[src/rtl/debug_step_controller_pkg.sv]
// Shared types for the debug step controller: step modes, command opcodes, burst length helper.
package debug_step_controller_pkg;

  typedef enum logic [1:0] {
    HALT        = 2'd0,
    FREE_RUN    = 2'd1,
    STEP_BUTTON = 2'd2,
    BURST       = 2'd3
  } step_mode_t;

  typedef enum logic [1:0] {
    OP_SET_MODE = 2'd0,
    OP_BURST    = 2'd1,
    OP_CLEAR    = 2'd2,
    OP_SINGLE   = 2'd3
  } step_opcode_t;

  localparam int unsigned BURST_ZERO_MEANS = 64;

  typedef logic [6:0] burst_cnt_t;

  // A burst length field of zero requests the maximum burst.
  function automatic burst_cnt_t burst_load(input logic [5:0] n);
    return (n == 6'd0) ? burst_cnt_t'(BURST_ZERO_MEANS) : burst_cnt_t'(n);
  endfunction

endpackage

[src/rtl/debug_step_controller_if.sv]
// SPI command byte handshake feeding the debug step controller.
interface debug_step_controller_if;

  logic [7:0] cmd;
  logic       cmd_valid;

  modport master (output cmd, output cmd_valid);
  modport slave  (input  cmd, input  cmd_valid);

endinterface

[src/rtl/debug_step_controller_tick_divider.sv]
// Free-running tick divider: pulses wrap in the cycle its count sits at DIV_COUNT-1 while running.
module debug_step_controller_tick_divider #(
  parameter int unsigned DIV_COUNT = 30000000
) (
  input  logic clk,
  input  logic reset,
  input  logic run,
  input  logic clear,
  output logic wrap
);

  localparam int unsigned CW = $clog2(DIV_COUNT);
  localparam logic [CW-1:0] LAST = CW'(DIV_COUNT - 1);

  logic [CW-1:0] cnt;

  always_ff @(posedge clk) begin
    if (reset || clear || !run) begin
      cnt <= '0;
    end else if (cnt == LAST) begin
      cnt <= '0;
    end else begin
      cnt <= cnt + CW'(1);
    end
  end

  assign wrap = run && !clear && (cnt == LAST);

endmodule

[src/rtl/debug_step_controller.sv]
// Game-tick source and telemetry counter bank driven by SPI debug commands.
// Optional breakpoint-on-tick-count halt is enabled by defining DEBUG_STEP_BREAKPOINT_EN.
module debug_step_controller
  import debug_step_controller_pkg::*;
#(
  parameter int unsigned DIV_COUNT   = 30000000,
  parameter int unsigned NUM_EVENTS  = 3,
  parameter int unsigned VALUE_WIDTH = 8
) (
  input  logic                                       clk,
  input  logic                                       reset,
  debug_step_controller_if.slave                     spi,
  input  logic                                       step_btn,
  input  logic [NUM_EVENTS-1:0]                      events,
  output logic                                       game_tick,
  output logic [1:0]                                 mode,
  output logic                                       tick_led,
  output logic [NUM_EVENTS:0][VALUE_WIDTH-1:0]       telemetry_values
`ifdef DEBUG_STEP_BREAKPOINT_EN
  ,
  input  logic                                       bp_enable,
  input  logic [VALUE_WIDTH-1:0]                     bp_value,
  output logic                                       bp_hit
`endif
);

  step_mode_t   mode_q, mode_d;
  burst_cnt_t   burst_left, burst_d;
  step_opcode_t opcode;

  logic cmd_valid_q, step_btn_q;
  logic cmd_edge, btn_edge;
  logic op_set, op_burst, op_clear, op_single;
  logic mode_chg, run, wrap, single_ok, tick_req, bp_trip;

  logic [VALUE_WIDTH-1:0]                 tick_cnt, tick_nxt;
  logic [NUM_EVENTS-1:0][VALUE_WIDTH-1:0] evt_cnt, evt_nxt;

  assign cmd_edge  = spi.cmd_valid && !cmd_valid_q;
  assign opcode    = step_opcode_t'(spi.cmd[7:6]);
  assign op_set    = cmd_edge && (opcode == OP_SET_MODE);
  assign op_burst  = cmd_edge && (opcode == OP_BURST);
  assign op_clear  = cmd_edge && (opcode == OP_CLEAR);
  assign op_single = cmd_edge && (opcode == OP_SINGLE);
  assign mode_chg  = op_set || op_burst;

  assign run       = (mode_q == FREE_RUN) || (mode_q == BURST);
  assign single_ok = op_single && ((mode_q == HALT) || (mode_q == STEP_BUTTON));
  assign btn_edge  = step_btn && !step_btn_q && (mode_q == STEP_BUTTON);
  // Back-to-back triggers collapse so game_tick never stays high two cycles.
  assign tick_req  = (wrap || single_ok || btn_edge) && !game_tick;

  debug_step_controller_tick_divider #(
    .DIV_COUNT (DIV_COUNT)
  ) u_divider (
    .clk   (clk),
    .reset (reset),
    .run   (run),
    .clear (mode_chg),
    .wrap  (wrap)
  );

  always_ff @(posedge clk) begin
    if (reset) begin
      cmd_valid_q <= 1'b0;
      step_btn_q  <= 1'b0;
      game_tick   <= 1'b0;
      tick_led    <= 1'b0;
    end else begin
      cmd_valid_q <= spi.cmd_valid;
      step_btn_q  <= step_btn;
      game_tick   <= tick_req;
      if (game_tick) begin
        tick_led <= ~tick_led;
      end
    end
  end

  always_ff @(posedge clk) begin
    if (reset) begin
      mode_q     <= HALT;
      burst_left <= '0;
    end else begin
      mode_q     <= mode_d;
      burst_left <= burst_d;
    end
  end

  // Commands take precedence over breakpoint and burst completion in the same cycle.
  always_comb begin
    mode_d  = mode_q;
    burst_d = burst_left;
    if (op_set) begin
      mode_d  = step_mode_t'(spi.cmd[1:0]);
      burst_d = (step_mode_t'(spi.cmd[1:0]) == BURST) ? burst_cnt_t'(1) : '0;
    end else if (op_burst) begin
      mode_d  = BURST;
      burst_d = burst_load(spi.cmd[5:0]);
    end else if (bp_trip) begin
      mode_d  = HALT;
      burst_d = '0;
    end else if ((mode_q == BURST) && wrap) begin
      if (burst_left <= burst_cnt_t'(1)) begin
        mode_d  = HALT;
        burst_d = '0;
      end else begin
        burst_d = burst_left - burst_cnt_t'(1);
      end
    end
  end

  always_comb begin
    tick_nxt = tick_cnt + {{(VALUE_WIDTH-1){1'b0}}, game_tick};
    evt_nxt  = evt_cnt;
    for (int unsigned i = 0; i < NUM_EVENTS; i++) begin
      evt_nxt[i] = evt_cnt[i] + {{(VALUE_WIDTH-1){1'b0}}, events[i]};
    end
  end

  always_ff @(posedge clk) begin
    if (reset || op_clear) begin
      tick_cnt         <= '0;
      evt_cnt          <= '0;
      telemetry_values <= '0;
    end else begin
      tick_cnt <= tick_nxt;
      evt_cnt  <= evt_nxt;
      if (game_tick) begin
        telemetry_values <= {evt_nxt, tick_nxt};
      end
    end
  end

`ifdef DEBUG_STEP_BREAKPOINT_EN
  assign bp_trip = bp_enable && game_tick && run && !op_clear && (tick_nxt == bp_value);

  always_ff @(posedge clk) begin
    if (reset || mode_chg) begin
      bp_hit <= 1'b0;
    end else if (bp_trip) begin
      bp_hit <= 1'b1;
    end
  end
`else
  assign bp_trip = 1'b0;
`endif

  assign mode = mode_q;

endmodule

[src/flat_wrapper.sv]
// flat-port wrapper written by rule: the top's interface ports become plain ports
module debug_step_controller_flat import debug_step_controller_pkg::*;
#(
  parameter int unsigned DIV_COUNT   = 30000000,
  parameter int unsigned NUM_EVENTS  = 3,
  parameter int unsigned VALUE_WIDTH = 8
)
  (clk, reset, step_btn, events, game_tick, mode, tick_led, telemetry_values, spi_cmd, spi_cmd_valid);
  debug_step_controller_if spi_i ();
  input  logic clk;
  input  logic reset;
  input  logic step_btn;
  input  logic [NUM_EVENTS-1:0] events;
  output logic game_tick;
  output logic [1:0] mode;
  output logic tick_led;
  output logic [NUM_EVENTS:0][VALUE_WIDTH-1:0] telemetry_values;
  input wire logic [$bits(spi_i.cmd)-1:0] spi_cmd;
  input wire logic [$bits(spi_i.cmd_valid)-1:0] spi_cmd_valid;
  assign spi_i.cmd = spi_cmd;
  assign spi_i.cmd_valid = spi_cmd_valid;
  debug_step_controller #(.DIV_COUNT(DIV_COUNT), .NUM_EVENTS(NUM_EVENTS), .VALUE_WIDTH(VALUE_WIDTH)) u_core (.clk(clk), .reset(reset), .spi(spi_i), .step_btn(step_btn), .events(events), .game_tick(game_tick), .mode(mode), .tick_led(tick_led), .telemetry_values(telemetry_values));
endmodule
[config.mk]
export PLATFORM = asap7
export DESIGN_NAME = debug_step_controller_flat
export DESIGN_NICKNAME = d
export VERILOG_FILES = /design/src/rtl/debug_step_controller_pkg.sv /design/src/rtl/debug_step_controller_if.sv /design/src/rtl/debug_step_controller_tick_divider.sv /design/src/rtl/debug_step_controller.sv /design/src/flat_wrapper.sv
export SDC_FILE = /design/constraint.sdc
export NUM_CORES = 1
export LEC_CHECK = 0
export ABC_AREA = 1
export BUFFER_PORTS_ARGS = -buffer_cell BUFx2_ASAP7_75t_R
export CAP_MARGIN = 20
export CORE_MARGIN = 1.5
export CORE_UTILIZATION = 60
export CORNER = BC
export CTS_BUF_LIST = BUFx2_ASAP7_75t_R BUFx4_ASAP7_75t_R BUFx8_ASAP7_75t_R
export DETAILED_ROUTE_END_ITERATION = 8
export PLACE_DENSITY = 0.93
export SYNTH_ARGS = -nofsm -noshare
export SYNTH_HDL_FRONTEND = slang
export SYNTH_SLANG_ARGS = --single-unit
[constraint.sdc]
# times in ps, capacitances in fF
create_clock -name clk -period 200 [get_ports clk]
set_input_delay 0 -clock clk [delete_from_list [all_inputs] [get_ports clk]]
set_output_delay 0 -clock clk [all_outputs]
set_load 0.5 [all_outputs]
==> run summary, run 1 <==
The run finished with clean final reports. In the routed layout, each cell is associated on average with a via count of 6.25. The max capacitance violation total is 0. The gate count of the mapped netlist is 563. The worst slew margin relative to its limit came out at between 80 and 90%. The total length of routed wires came out at ~1200 µm. The static leakage is 0.0524 µW. Setup violations remaining at the end of the flow were counted as 0. Setup repair after global routing left no endpoint under its margin. The global-route wire length before repair came out at 2020 µm. Summed over all nets, wire length on M4 after detailed routing comes to 82 µm. The placed wire-length estimate is 873 µm. By startpoint and endpoint, the worst setup path is classified as reg2out. The maximum vdd ir drop came out at 11.0 mV. The delay of the slowest cell on the worst path is 45 ps.

The sequential fraction of the synthesis area came out at 41.1%. The area added between synthesis and finish is 16.1%. The cell class contributing the biggest share of worst-path delay is buffers and inverters. The initial core utilization came out at 61.2%.

The worst reg-to-reg setup slack came out at 10 ps. The die area came out at 196 µm². In this run the mean area of a mapped cell was around 0.13 µm². The worst hold path terminates at u_core.burst_left[4]. The clock-pin transition on the worst setup and hold timing paths came out at 23 ps. Summed over all nets, wire length on M3 after detailed routing comes to 607 µm. The fraction of power consumed by combinational cells is 13.7%.

The period utilization is a little over nine tenths. By area the synthesized netlist is led by DFFHQNx1_ASAP7_75t_R, NOR2x1_ASAP7_75t_R, AOI21x1_ASAP7_75t_R. In this run the number of H-tree levels came out at 3. In this run the critical register-to-register path is launched from u_core.u_divider.cnt[0]. The slew at the pin with the worst max-slew slack is between 60 and 70 ps. The clock sink count came out at 102. After floorplanning, the core was sized to cover about 120 µm². The TritonCTS buffer count is 9. Counting stages on the worst path, the most repeated cell is BUFx10_ASAP7_75t_R. The net count after synthesis is 578. The congestion estimate from routability-driven global placement came to 0.521.

The shortest period the worst path allows is 192 ps. The aggregate global routing overflow is 0. The internal power of the cells totals approximately 1000 µW. The worst setup slack before clock tree synthesis came out at 6.52 ps. Of the cells placed in the final design, the portion with a size suffix greater than 1 is 32.3%.

The worst register-to-register path ends at u_core.burst_left[3]. Dividing the detail-routed wire length by the instance count gives 1.58 µm. The count of buffer and inverter cells on the critical path came out at 4.

Traced cell by cell, the critical path runs through BUFx10 -> INVx1 -> BUFx10 -> BUFx2. The worst hold path passes through 6 cells. The total I/O pin count came out at 51. Entering global routing, the biggest net connects 39 pins. The clock network accounts for 28.4% of the total power. The flip-flop and latch count after synthesis is 102.

Synthesis instantiated 28 different standard cells from the library. In the synthesized netlist the dominant register cell turns out to be DFFHQNx1_ASAP7_75t_R. The most numerous cell in the Yosys netlist is DFFHQNx1_ASAP7_75t_R. The count of non-filler cells in the finished layout came out at between 700 and 800.

The worst setup path is launched from a register. The DRC violations left came out at 0. The height of the die came out at 14.0 µm. The launch instance of the worst min-delay path is spi_cmd[4]. The share of synthesized flip-flops with an asynchronous set or reset is 0%.

The worst-case clock skew is around 3.2 ps. The insertion delay of the later-clocked pin in the worst-skew pair is 49 ps. The die width came out at 14.0 µm.

In the final design database the tool counted 686 nets. The via count of the first global-routing pass came to 4,573. The largest total area in the synthesized netlist belongs to DFFHQNx1_ASAP7_75t_R. The total placed cells including tap cells came out at 703. The hold violation count in the final report is 0.

The number of cells on the worst reg-to-reg path came out at 9. The summed negative setup slack over all endpoints is 0 ps. The routed layout has 4,717 vias. The worst hold path belongs to the class in2reg. STA classifies the critical path endpoint as an output pin. Summing every instance area after synthesis gives 72.4 µm². The wire length the detailed router placed on M2 is 472 µm. Of the total power, the share spent switching nets is 27.0%. The tree is rooted in a BUFx4_ASAP7_75t_R. The sum of internal, switching and leakage power is 1400 µW. The number of detailed-routing iterations run before antenna repair came out at 4. The required time of the critical path is 200 ps. The overall routing resource usage came out at 7.69%. The largest buffer count on any clock path is 2.

The remaining antenna violation count came out at 0. The number of max-slew violations in the final report came out at 0. The repair_antennas step left the layout with diodes totalling 0. The port buffer count came out at 50.

Counting instances in the post-synthesis netlist gives the leading cell types as DFFHQNx1_ASAP7_75t_R, INVx1_ASAP7_75t_R, NOR2x1_ASAP7_75t_R. In this run the core area contains 40 standard-cell rows. The share of the synthesized area in the top cell type is between 40% and 50%. In this run the worst path has a maximum fanout of 36. The achievable frequency is approximately 5.2 GHz. The number of warnings printed during yosys synthesis came out at 1.

The final worst slack came out at 8.25 ps. In this run, flip-flops and latches consume between 50% and 60% of the power. The largest individual stage delay along the critical path comes from the cell DFFHQNx1_ASAP7_75t_R.

TritonCTS built the clock tree. Hold timing on the final database bottoms out at a slack of 1.67 ps. The number of DRC violations after detailed-routing iteration 0 came out at 89. The arrival time of data at the critical path endpoint is 192 ps. Dividing total power by cell area gives a power density of 16,700 nW/µm². Summed over all nets, the switching power comes to 378 µW.

The highest metal layer carrying signal wires in the routed design is M5.
## how the worst max path moves through the flow
stage / startpoint / endpoint / slack, ps / cells after the start
finish: u_core.game_tick / game_tick / 8 / 4
global route: u_core.game_tick / game_tick / 0.5 / 4
CTS: u_core.game_tick / game_tick / 7 / 4
detailed placement: u_core.u_divider.cnt[0] / u_core.u_divider.cnt[11] / 7 / 8
global placement: u_core.u_divider.cnt[0] / u_core.burst_left[2] / 11 / 9
floorplan: u_core.u_divider.cnt[0] / u_core.burst_left[5] / 5 / 8
## metal layers
metal  track usage (%)  up-vias
M7                   0        -
M6                   0        0
M5                2.06        0
M4                2.23       31
M3                16.3      209
M2                16.7     2509
M1                   -     1968
## placed cells by master (no fill, tap or decap)
cell                  count
DFFHQNx1_ASAP7_75t_R    102
INVx1_ASAP7_75t_R        91
BUFx2_ASAP7_75t_R        87
NOR2x1_ASAP7_75t_R       68
NAND2x1_ASAP7_75t_R      52
AOI21x1_ASAP7_75t_R      41
AO21x1_ASAP7_75t_R       34
AND3x1_ASAP7_75t_R       25
BUFx3_ASAP7_75t_R        23
AND2x2_ASAP7_75t_R       18
XOR2x2_ASAP7_75t_R       17
XNOR2x2_ASAP7_75t_R      15
OAI21x1_ASAP7_75t_R      15
OA21x2_ASAP7_75t_R       12
NAND3x1_ASAP7_75t_R      10
NOR3x1_ASAP7_75t_R       10
BUFx4_ASAP7_75t_R         9
NOR2x2_ASAP7_75t_R        8
OR2x2_ASAP7_75t_R         8
AO22x1_ASAP7_75t_R        4
BUFx6f_ASAP7_75t_R        4
INVx2_ASAP7_75t_R         3
NAND2x2_ASAP7_75t_R       3
OR4x1_ASAP7_75t_R         3
OA211x2_ASAP7_75t_R       3
INVx4_ASAP7_75t_R         3
BUFx10_ASAP7_75t_R        2
AND4x2_ASAP7_75t_R        1
OR5x1_ASAP7_75t_R         1
OR3x1_ASAP7_75t_R         1
INVx3_ASAP7_75t_R         1
INVx5_ASAP7_75t_R         1
## metrics by stage
step                      utilization [%]  cell area, µm²
after floorplan                         -            72.4
after global placement               67.4            79.8
after detailed placement             67.4            79.8
after CTS                            70.8            83.8
after global routing                 71.0            84.1
final                                71.0            84.1
## tightest hold or removal path, cell delays in order
cell	delay (ps)
BUFx2_ASAP7_75t_R	10
BUFx2_ASAP7_75t_R	13
AND3x1_ASAP7_75t_R	12
AO21x1_ASAP7_75t_R	14
NOR2x1_ASAP7_75t_R	8
NOR2x1_ASAP7_75t_R	8
## sequential cells by signal, indices dropped and copies added, names as in the netlist
signal                   cells
u_core.evt_cnt              24
u_core.burst_left            7
u_core.telemetry_values     32
u_core.tick_cnt              8
u_core.step_btn_q            1
u_core.game_tick             1
u_core.u_divider.cnt        25
u_core.cmd_valid_q           1
u_core.mode                  2
u_core.tick_led              1
## power by group through the flow
stage | combinational, µW | clock, µW | sequential, µW
after floorplan | 139 | 0 | 840
after global placement | 171 | 0 | 841
after detailed placement | 173 | 0 | 842
after CTS | 190 | 400 | 811
after global routing | 201 | 422 | 812
final | 192 | 397 | 810
## layout make-up
type | count | area [µm²]
Fill cell | 513 | 34.3
Multi-Input combinational cell | 349 | 37.1
Inverter | 94 | 4.16
Clock buffer | 10 | 0.991
Clock inverter | 5 | 0.437
Timing Repair Buffer | 115 | 9.27
Sequential cell | 102 | 29.7
Tap cell | 80 | 2.33
## kinds of logic (layout without fill, tap and decap cells)
kind of cell           count (synthesis)  after routing  share of synthesized area (%)
flip-flops                           102            102                           41.1
AO/OA/AOI/OAI                        109            109                           16.0
XOR/XNOR                              32             32                           7.09
buffers and inverters                112            224                           7.75
AND/OR/NAND/NOR                      208            208                           28.1
## what timing repair did
item | 4_1_cts | 5_1_grt
gates resized for setup | 0 | 3
hold buffers | 36 | 0
endpoints found under the setup margin | 0 | 3
hold endpoints to repair | 30 | 0
setup buffers | 0 | 1
Note: power is estimated with default switching activity, not from simulation.
==> run 2: changes to the inputs <==
Settings changed: ABC_AREA 1 to not set.
==> run summary, run 2 <==
The total length of routed wires is 1290 µm (+8.1%). The top flip-flop cell by instance count after synthesis is DFFHQNx1_ASAP7_75t_R. The maximum vdd ir drop came out at 9.31 mV (-16%). The clock-pin transition on the worst setup and hold timing paths came out at 42 ps (+18 ps). The number of flip-flops under the largest register name is 32 (unchanged). The M2 capacity usage during global routing is 17.4% (+0.70 points). The die width is 13.6 µm (-2.6%). The nature of the critical path endpoint is a register.

The period utilization is 102% (+6.2 points). The area added between synthesis and finish is 21.7%. The port buffer count came out at 50 (unchanged). The largest buffer count on any clock path is 2 (unchanged). The number of warnings printed during yosys synthesis came out at 1 (unchanged). The sum of internal, switching and leakage power was 1360 µW (-2.6%). The most common cell after layout, fill and taps aside is BUFx2_ASAP7_75t_R. The worst slew margin relative to its limit came out at 75.1% (-5.7 points).

The mean cell area of the mapped netlist came out at 0.133 µm² (+3.0%). Among all stages on the critical path, the largest delay is contributed by DFFHQNx1_ASAP7_75t_R. The number of DRC violations after detailed-routing iteration 0 was 73 (-18%). The count of final setup violators is 8 (+8).

After synthesis, the most frequently instantiated cells are DFFHQNx1_ASAP7_75t_R, AND2x2_ASAP7_75t_R, INVx1_ASAP7_75t_R. The overall routing resource usage is 8.61% (+0.91 points). The checks that failed: negative setup slack. The core area came out at 109 µm² (-8.3%). The library cells used most frequently in the layout, excluding fill and tap cells, are BUFx2_ASAP7_75t_R, DFFHQNx1_ASAP7_75t_R, AND2x2_ASAP7_75t_R. The TritonCTS clock tree is built.

The count of standard-cell rows is 38 (-5.0%). The kind of path behind the tightest hold check is in2reg. The share of the synthesized area in the top cell type came out at 43.9% (+2.9 points). The total placed cells including tap cells is 660 (-6.1%). The summed negative setup slack over all endpoints is -16.7 ps (-16.7 ps). The share of synthesized flip-flops with an asynchronous set or reset came out at 0% (unchanged). The max capacitance violation total is 0 (unchanged). The static leakage came out at 0.0585 µW (+12%).

The power per unit of standard cell area was 16,500 nW/µm² (-0.64%). The total I/O pin count is 51 (unchanged). The height of the die came out at 13.6 µm (-2.6%). The cell sitting at the root of the clock tree is a BUFx2_ASAP7_75t_R. The global routing stage identified its most utilized layer as M3. The critical path goes through OR4x2 -> BUFx6f -> OR3x1 -> OR3x2 -> BUFx6f -> OR3x1 -> AOI211x1. The initial core utilization is 62.4% (+1.2 points). The aggregate global routing overflow came out at 0 (unchanged). The number of max-slew violations in the final report is 0 (unchanged). The worst setup path is launched from a register. The largest driver fanout on the critical path came out at 5 (-86%). The worst-case clock skew came out at 6.81 ps (+3.57 ps). The routability congestion estimate from global placement was 0.515 (-1.1%). The shortest period the worst path allows came out at 204 ps (+12.4 ps). The slew at the pin with the worst max-slew slack is 79.7 ps (+18.2 ps). The die area is 186 µm² (-5.1%). The count of cell types in the netlist came to 27 (-3.6%). The fraction of M3 tracks used by global routing came to 19.3% (+3.0 points). Yosys instantiated no cell more often than DFFHQNx1_ASAP7_75t_R. The global-route track usage on M4 came to 2.40% (+0.18 points). The largest registers in the layout are u_core.telemetry_values (32), u_core.u_divider.cnt (25), u_core.evt_cnt (24). The maximum level of the CTS H-tree came out at 3 (unchanged). The DRC violations left came out at 0 (unchanged). The clock sink count is 102 (unchanged).

The remaining antenna violation count came out at 0 (unchanged). The arrival time of data at the critical path endpoint is 244 ps (+52 ps). After synthesis, the cell types taking the most area are DFFHQNx1_ASAP7_75t_R, AND2x2_ASAP7_75t_R, AND3x1_ASAP7_75t_R. The flip-flop and latch count after synthesis is 102 (unchanged). The register with the most flip-flops is u_core.telemetry_values. The critical path in this run is classified as reg2reg. The pin count of the biggest net entering global routing came out at 39 (unchanged). The achievable frequency is 4.90 GHz (-6.1%). The average routed wire per standard cell came out at 1.77 µm (+12%). The net count after synthesis is 526 (-9.0%).

The largest total area in the synthesized netlist belongs to DFFHQNx1_ASAP7_75t_R. The flow ran to the end, but the final reports show violations. The count of non-filler cells in the finished layout is 729 (-3.4%).

The TritonCTS buffer count came out at 9 (unchanged). The area of the mapped netlist is 67.7 µm² (-6.5%). The via count of the routed design came out at 4,917 (+4.2%).

The insertion delay of the later-clocked pin in the worst-skew pair is 53 ps (+4 ps). The count of buffer and inverter cells on the critical path came out at 2 (-2). The required time of the critical path came out at 240 ps (+40 ps). The via count normalized by instance count is 6.74 (+8.0%). The total inserted antenna cells came to 0 (unchanged). The sequential fraction of the synthesis area is 43.9% (+2.9 points).

The gate count of the mapped netlist is 511 (-9.2%). The delay of the slowest cell on the worst path is 45 ps (about the same). The number of detailed-routing iterations run before antenna repair came out at 4 (unchanged). The placed wire-length estimate came out at 870 µm (-0.35%). The layout net count was 663 (-3.4%). The via count of the first global-routing pass is 4,788 (+4.7%). The fraction of layout cells with a size suffix above 1 came out at 48.7% (+16 points). The global-route wire length before repair is 2120 µm (+5.1%).

On the critical path the largest part of the delay comes from simple AND/OR/NAND/NOR gates. The hold violation count in the final report came out at 0 (unchanged). Setup repair after global routing could not meet its margin everywhere. The final worst slack is -4.10 ps (-12.4 ps).
## run 2: cell types whose count changed after synthesis, moves of 22 or more
cell / change
AND2x2_ASAP7_75t_R: +56
AOI21x1_ASAP7_75t_R: -39
INVx1_ASAP7_75t_R: -45
NAND2x1_ASAP7_75t_R: -22
NOR2x1_ASAP7_75t_R: -61
OR3x1_ASAP7_75t_R: +27
## run 2: logic make-up (layout without fill, tap and decap cells)
group / after synthesis / after routing / share of synthesized area (%)
AOI/OAI and AO/OA: 74 / 74 / 11.6
xor gates and xnor gates: 31 / 31 / 7.34
buffers and inverters: 69 / 211 / 5.60
DFF: 102 / 102 / 43.9
and+or+nand+nor: 235 / 235 / 31.5
## run 2: final cells by class
type / instances / area [µm²]
clock buffer: 9 / 0.656
clock inverter: 7 / 1.20
fill: 486 / 26.2
inverter: 46 / 2.01
multi-input combinational: 340 / 34.5
sequential: 102 / 29.7
tap: 76 / 2.22
timing repair buffer: 149 / 12.1
## run 2: path summary, 6_finish.rpt
path | from | to | slack (ps) | depth (start not counted)
max reg2reg | u_core.u_divider.cnt[3] | u_core.game_tick | -4 | 7
min reg2reg | u_core.burst_left[6] | u_core.burst_left[6] | 45 | 1
min | spi_cmd[6] | u_core.burst_left[2] | 2 | 5
max | u_core.u_divider.cnt[3] | u_core.game_tick | -4 | 7
## run 2: stage by stage
step                      utilization, %  worst slack (ps)  hold slack, ps  cell area (µm²)
after floorplan                        -             -12.0            2.15             67.8
after global placement              70.1             -4.25            15.1             76.1
after detailed placement            70.1             -8.13            15.6             76.1
after CTS                           75.2            -0.383            1.75             81.7
after global routing                75.9             -8.54           0.461             82.4
final                               75.9             -4.10            2.17             82.4
## run 2: repair_timing
action	in CTS	in global routing
endpoints found under the setup margin	15	26
hold buffers	44	0
gates resized for setup	4	5
pin swaps	4	21
endpoints found under the hold margin	38	0
setup buffers	3	6
## run 2: power by group
part           internal (µW)  switching, µW
Combinational           95.1           75.9
Clock                   99.4            299
Sequential               782           11.1
Total                    977            386
## run 2: worst min-delay path, delay by kind of cell
family / cells / cell delay, ps
buf+inv: 2 / 27
simple gates: 2 / 28
compound gates: 1 / 16
## run 2: metal layers
layer / vias up / routed length, µm / share of wire [%]
M7: - / 0 / 0
M6: 0 / 0 / 0
M5: 0 / 37 / 2.9
M4: 36 / 115 / 8.9
M3: 258 / 696 / 54
M2: 2634 / 439 / 34
M1: 1989 / - / -
==> run 3: changes to the inputs <==
Settings changed: REMOVE_ABC_BUFFERS set to 1.
==> run summary, run 3 (synthesized netlist as in run 2, its figures left out) <==
The run finished, with violations left. The checks that failed: negative setup slack. The total length of routed wires was 1260 µm (-2.3%).

The worst setup path is launched from a register. The path class of the tightest hold or removal check is in2reg. The summed negative setup slack over all endpoints came out at -34.7 ps (-18.0 ps). The maximum vdd ir drop came out at 8.73 mV (-6.2%).

The port buffer count came out at 50 (unchanged). From synthesis to final layout, the design area changed by 20.5%. The final worst slack is -4.32 ps (-0.217 ps). The total I/O pin count is 51 (unchanged). The initial core utilization was 62.4% (unchanged). The number of cells on the worst reg-to-reg path is 6 (-1). The global-route wire length before repair came out at 2060 µm (-3.1%). The overall routing resource usage is 8.43% (-0.18 points). Setup repair after global routing could not meet its margin everywhere. The fraction of layout cells with a size suffix above 1 is 48.2% (-0.46 points). The layout net count is 661 (-0.30%). The die width came out at 13.6 µm (unchanged). The number of max-slew violations in the final report was 0 (unchanged). The register area was 29.7 µm² (unchanged). The total inserted antenna cells is 0 (unchanged). The worst-case clock skew came to 4.76 ps (-2.05 ps). The average routed wire per standard cell came out at 1.73 µm (-2.0%). The shortest period the worst path allows came out at 204 ps (+0.217 ps). The number of DRC violations after detailed-routing iteration 0 is 107 (+47%). In this run the most critical hold path is launched from spi_cmd[0].

The aggregate global routing overflow is 0 (unchanged). The worst hold path terminates at u_core.mode[0]. The fraction of M3 tracks used by global routing is 18.8% (-0.53 points). The max capacitance violation total came out at 0 (unchanged). The register with the most flip-flops is u_core.telemetry_values. The final-layout fill cell count is 489 (+0.62%).

The largest registers in the layout are u_core.telemetry_values (32), u_core.u_divider.cnt (25), u_core.evt_cnt (24). By startpoint and endpoint, the worst setup path is classified as reg2reg. The maximum level of the CTS H-tree came out at 3 (unchanged).

The largest buffer count on any clock path is 2 (unchanged). The via count of the routed design was 4,854 (-1.3%). The M2 capacity usage during global routing is 17.1% (-0.28 points).

The cell count of the worst hold path was 5 (unchanged). The pin count of the biggest net entering global routing came out at 38 (-2.6%). The static leakage came to 0.0579 µW (-1.0%).

The die area is 186 µm² (unchanged). The core area is 109 µm² (unchanged). The power per unit of standard cell area came out at 16,500 nW/µm² (-0.56%). The clock-pin transition on the worst setup and hold timing paths came out at 37 ps (-5 ps). The worst slew margin relative to its limit came out at 76.9% (+1.8 points). The slew at the pin with the worst max-slew slack is 73.9 ps (-5.70 ps).

The hold violation count in the final report came to 0 (unchanged). The library cells used most frequently in the layout, excluding fill and tap cells, are BUFx2_ASAP7_75t_R, DFFHQNx1_ASAP7_75t_R, AND2x2_ASAP7_75t_R. The routability congestion estimate from global placement came out at 0.511 (-0.70%). The DRC violations left is 0 (unchanged). The TritonCTS clock tree is built. The count of final setup violators was 12 (+4). The clock sink count came out at 102 (unchanged). The via count normalized by instance count is 6.68 (-1.0%). The global-route track usage on M4 came out at 2.17% (-0.24 points).

The via count of the first global-routing pass is 4,686 (-2.1%). The remaining antenna violation count was 0 (unchanged). The count of standard-cell rows was 38 (unchanged). The worst reg-to-reg setup slack came out at -4 ps (about the same). The insertion delay of the later-clocked pin in the worst-skew pair is 52 ps (about the same). The largest driver fanout on the critical path is 8 (+3). The number of flip-flops under the largest register name came out at 32 (unchanged). The most congested layer reported by global routing is M3. The worst register-to-register path ends at u_core.burst_left[1]. The count of non-filler cells in the finished layout is 727 (-0.27%). The worst setup path is captured at a register. The required time of the critical path came out at 243 ps (+3 ps). In this run the critical register-to-register path is launched from u_core.u_divider.cnt[5].

The number of detailed-routing iterations run before antenna repair is 4 (unchanged). The height of the die is 13.6 µm (unchanged). The total placed cells including tap cells came out at 658 (-0.30%). The cell chosen for the clock root is BUFx2_ASAP7_75t_R. The achievable frequency is 4.89 GHz (-0.11%).

The area occupied by multi-input gates came out at 34.6 µm² (+0.25%). The period utilization is 102% (+0.11 points). The arrival time of data at the critical path endpoint is 247 ps (+4 ps). The TritonCTS buffer count came out at 9 (unchanged). The placed wire-length estimate came out at 848 µm (-2.6%).
[run 3: critical path, cell delays in order, from the launching register on]
cell and delay [ps]:
DFFHQNx1_ASAP7_75t_R 44, OR4x2_ASAP7_75t_R 38, BUFx6f_ASAP7_75t_R 16, OR5x1_ASAP7_75t_R 39, NOR3x2_ASAP7_75t_R 20, OA21x2_ASAP7_75t_R 21, OA21x2_ASAP7_75t_R 16
[run 3: cell type report]
class	instances	share of cell area (%)
clock buffer	10	1.02
sequential	102	36.5
clock inverter	6	0.679
timing repair buffer	146	14.3
multi-input combinational	341	42.4
inverter	46	2.47
tap	76	2.72
[run 3: layer usage]
| layer | part of all wire, % | routed length, µm |
|---|---|---|
| M2 | 37 | 464 |
| M3 | 53 | 666 |
| M4 | 7.5 | 95 |
| M5 | 2.5 | 32 |
| M6 | 0 | 0 |
| M7 | 0 | 0 |
[run 3: worst max path at each step]
stage,end,from
CTS,u_core.burst_left[5],u_core.u_divider.cnt[5]
detailed placement,u_core.u_divider.cnt[17],u_core.u_divider.cnt[9]
floorplan,u_core.telemetry_values[0],u_core.game_tick
global placement,u_core.u_divider.cnt[15],u_core.u_divider.cnt[9]
global route,u_core.burst_left[1],u_core.u_divider.cnt[5]
finish,u_core.burst_left[1],u_core.u_divider.cnt[5]
[run 3: what timing repair did]
| item | 4_1_cts | 5_1_grt |
|---|---|---|
| endpoints found under the setup margin | 15 | 24 |
| setup buffers | 5 | 4 |
| cloned | 1 | 0 |
| pin swaps | 14 | 17 |
| hold buffers | 43 | 0 |
| endpoints found under the hold margin | 32 | 0 |
| resized for setup | 5 | 3 |
[run 3: report_power, final]
group / switching [µW] / internal [µW] / total, µW
Sequential: 12.2 / 782 / 794
Clock: 276 / 108 / 385
Combinational: 72.7 / 91.1 / 164
Total: 361 / 981 / 1340
[run 3: metrics by stage]
step                      instance area (µm²)  total power, µW  hold WS (ps)  setup WS, ps  util (%)
after floorplan                          65.9              925         -4.74         -72.7         -
after global placement                   75.8              956          15.1         -8.75      69.8
after detailed placement                 75.8              959          15.6         -13.0      69.8
after CTS                                81.1             1340          2.49         -3.94      74.7
after global routing                     81.6             1370          2.20         -8.45      75.1
final                                    81.6             1340          4.48         -4.32      75.1
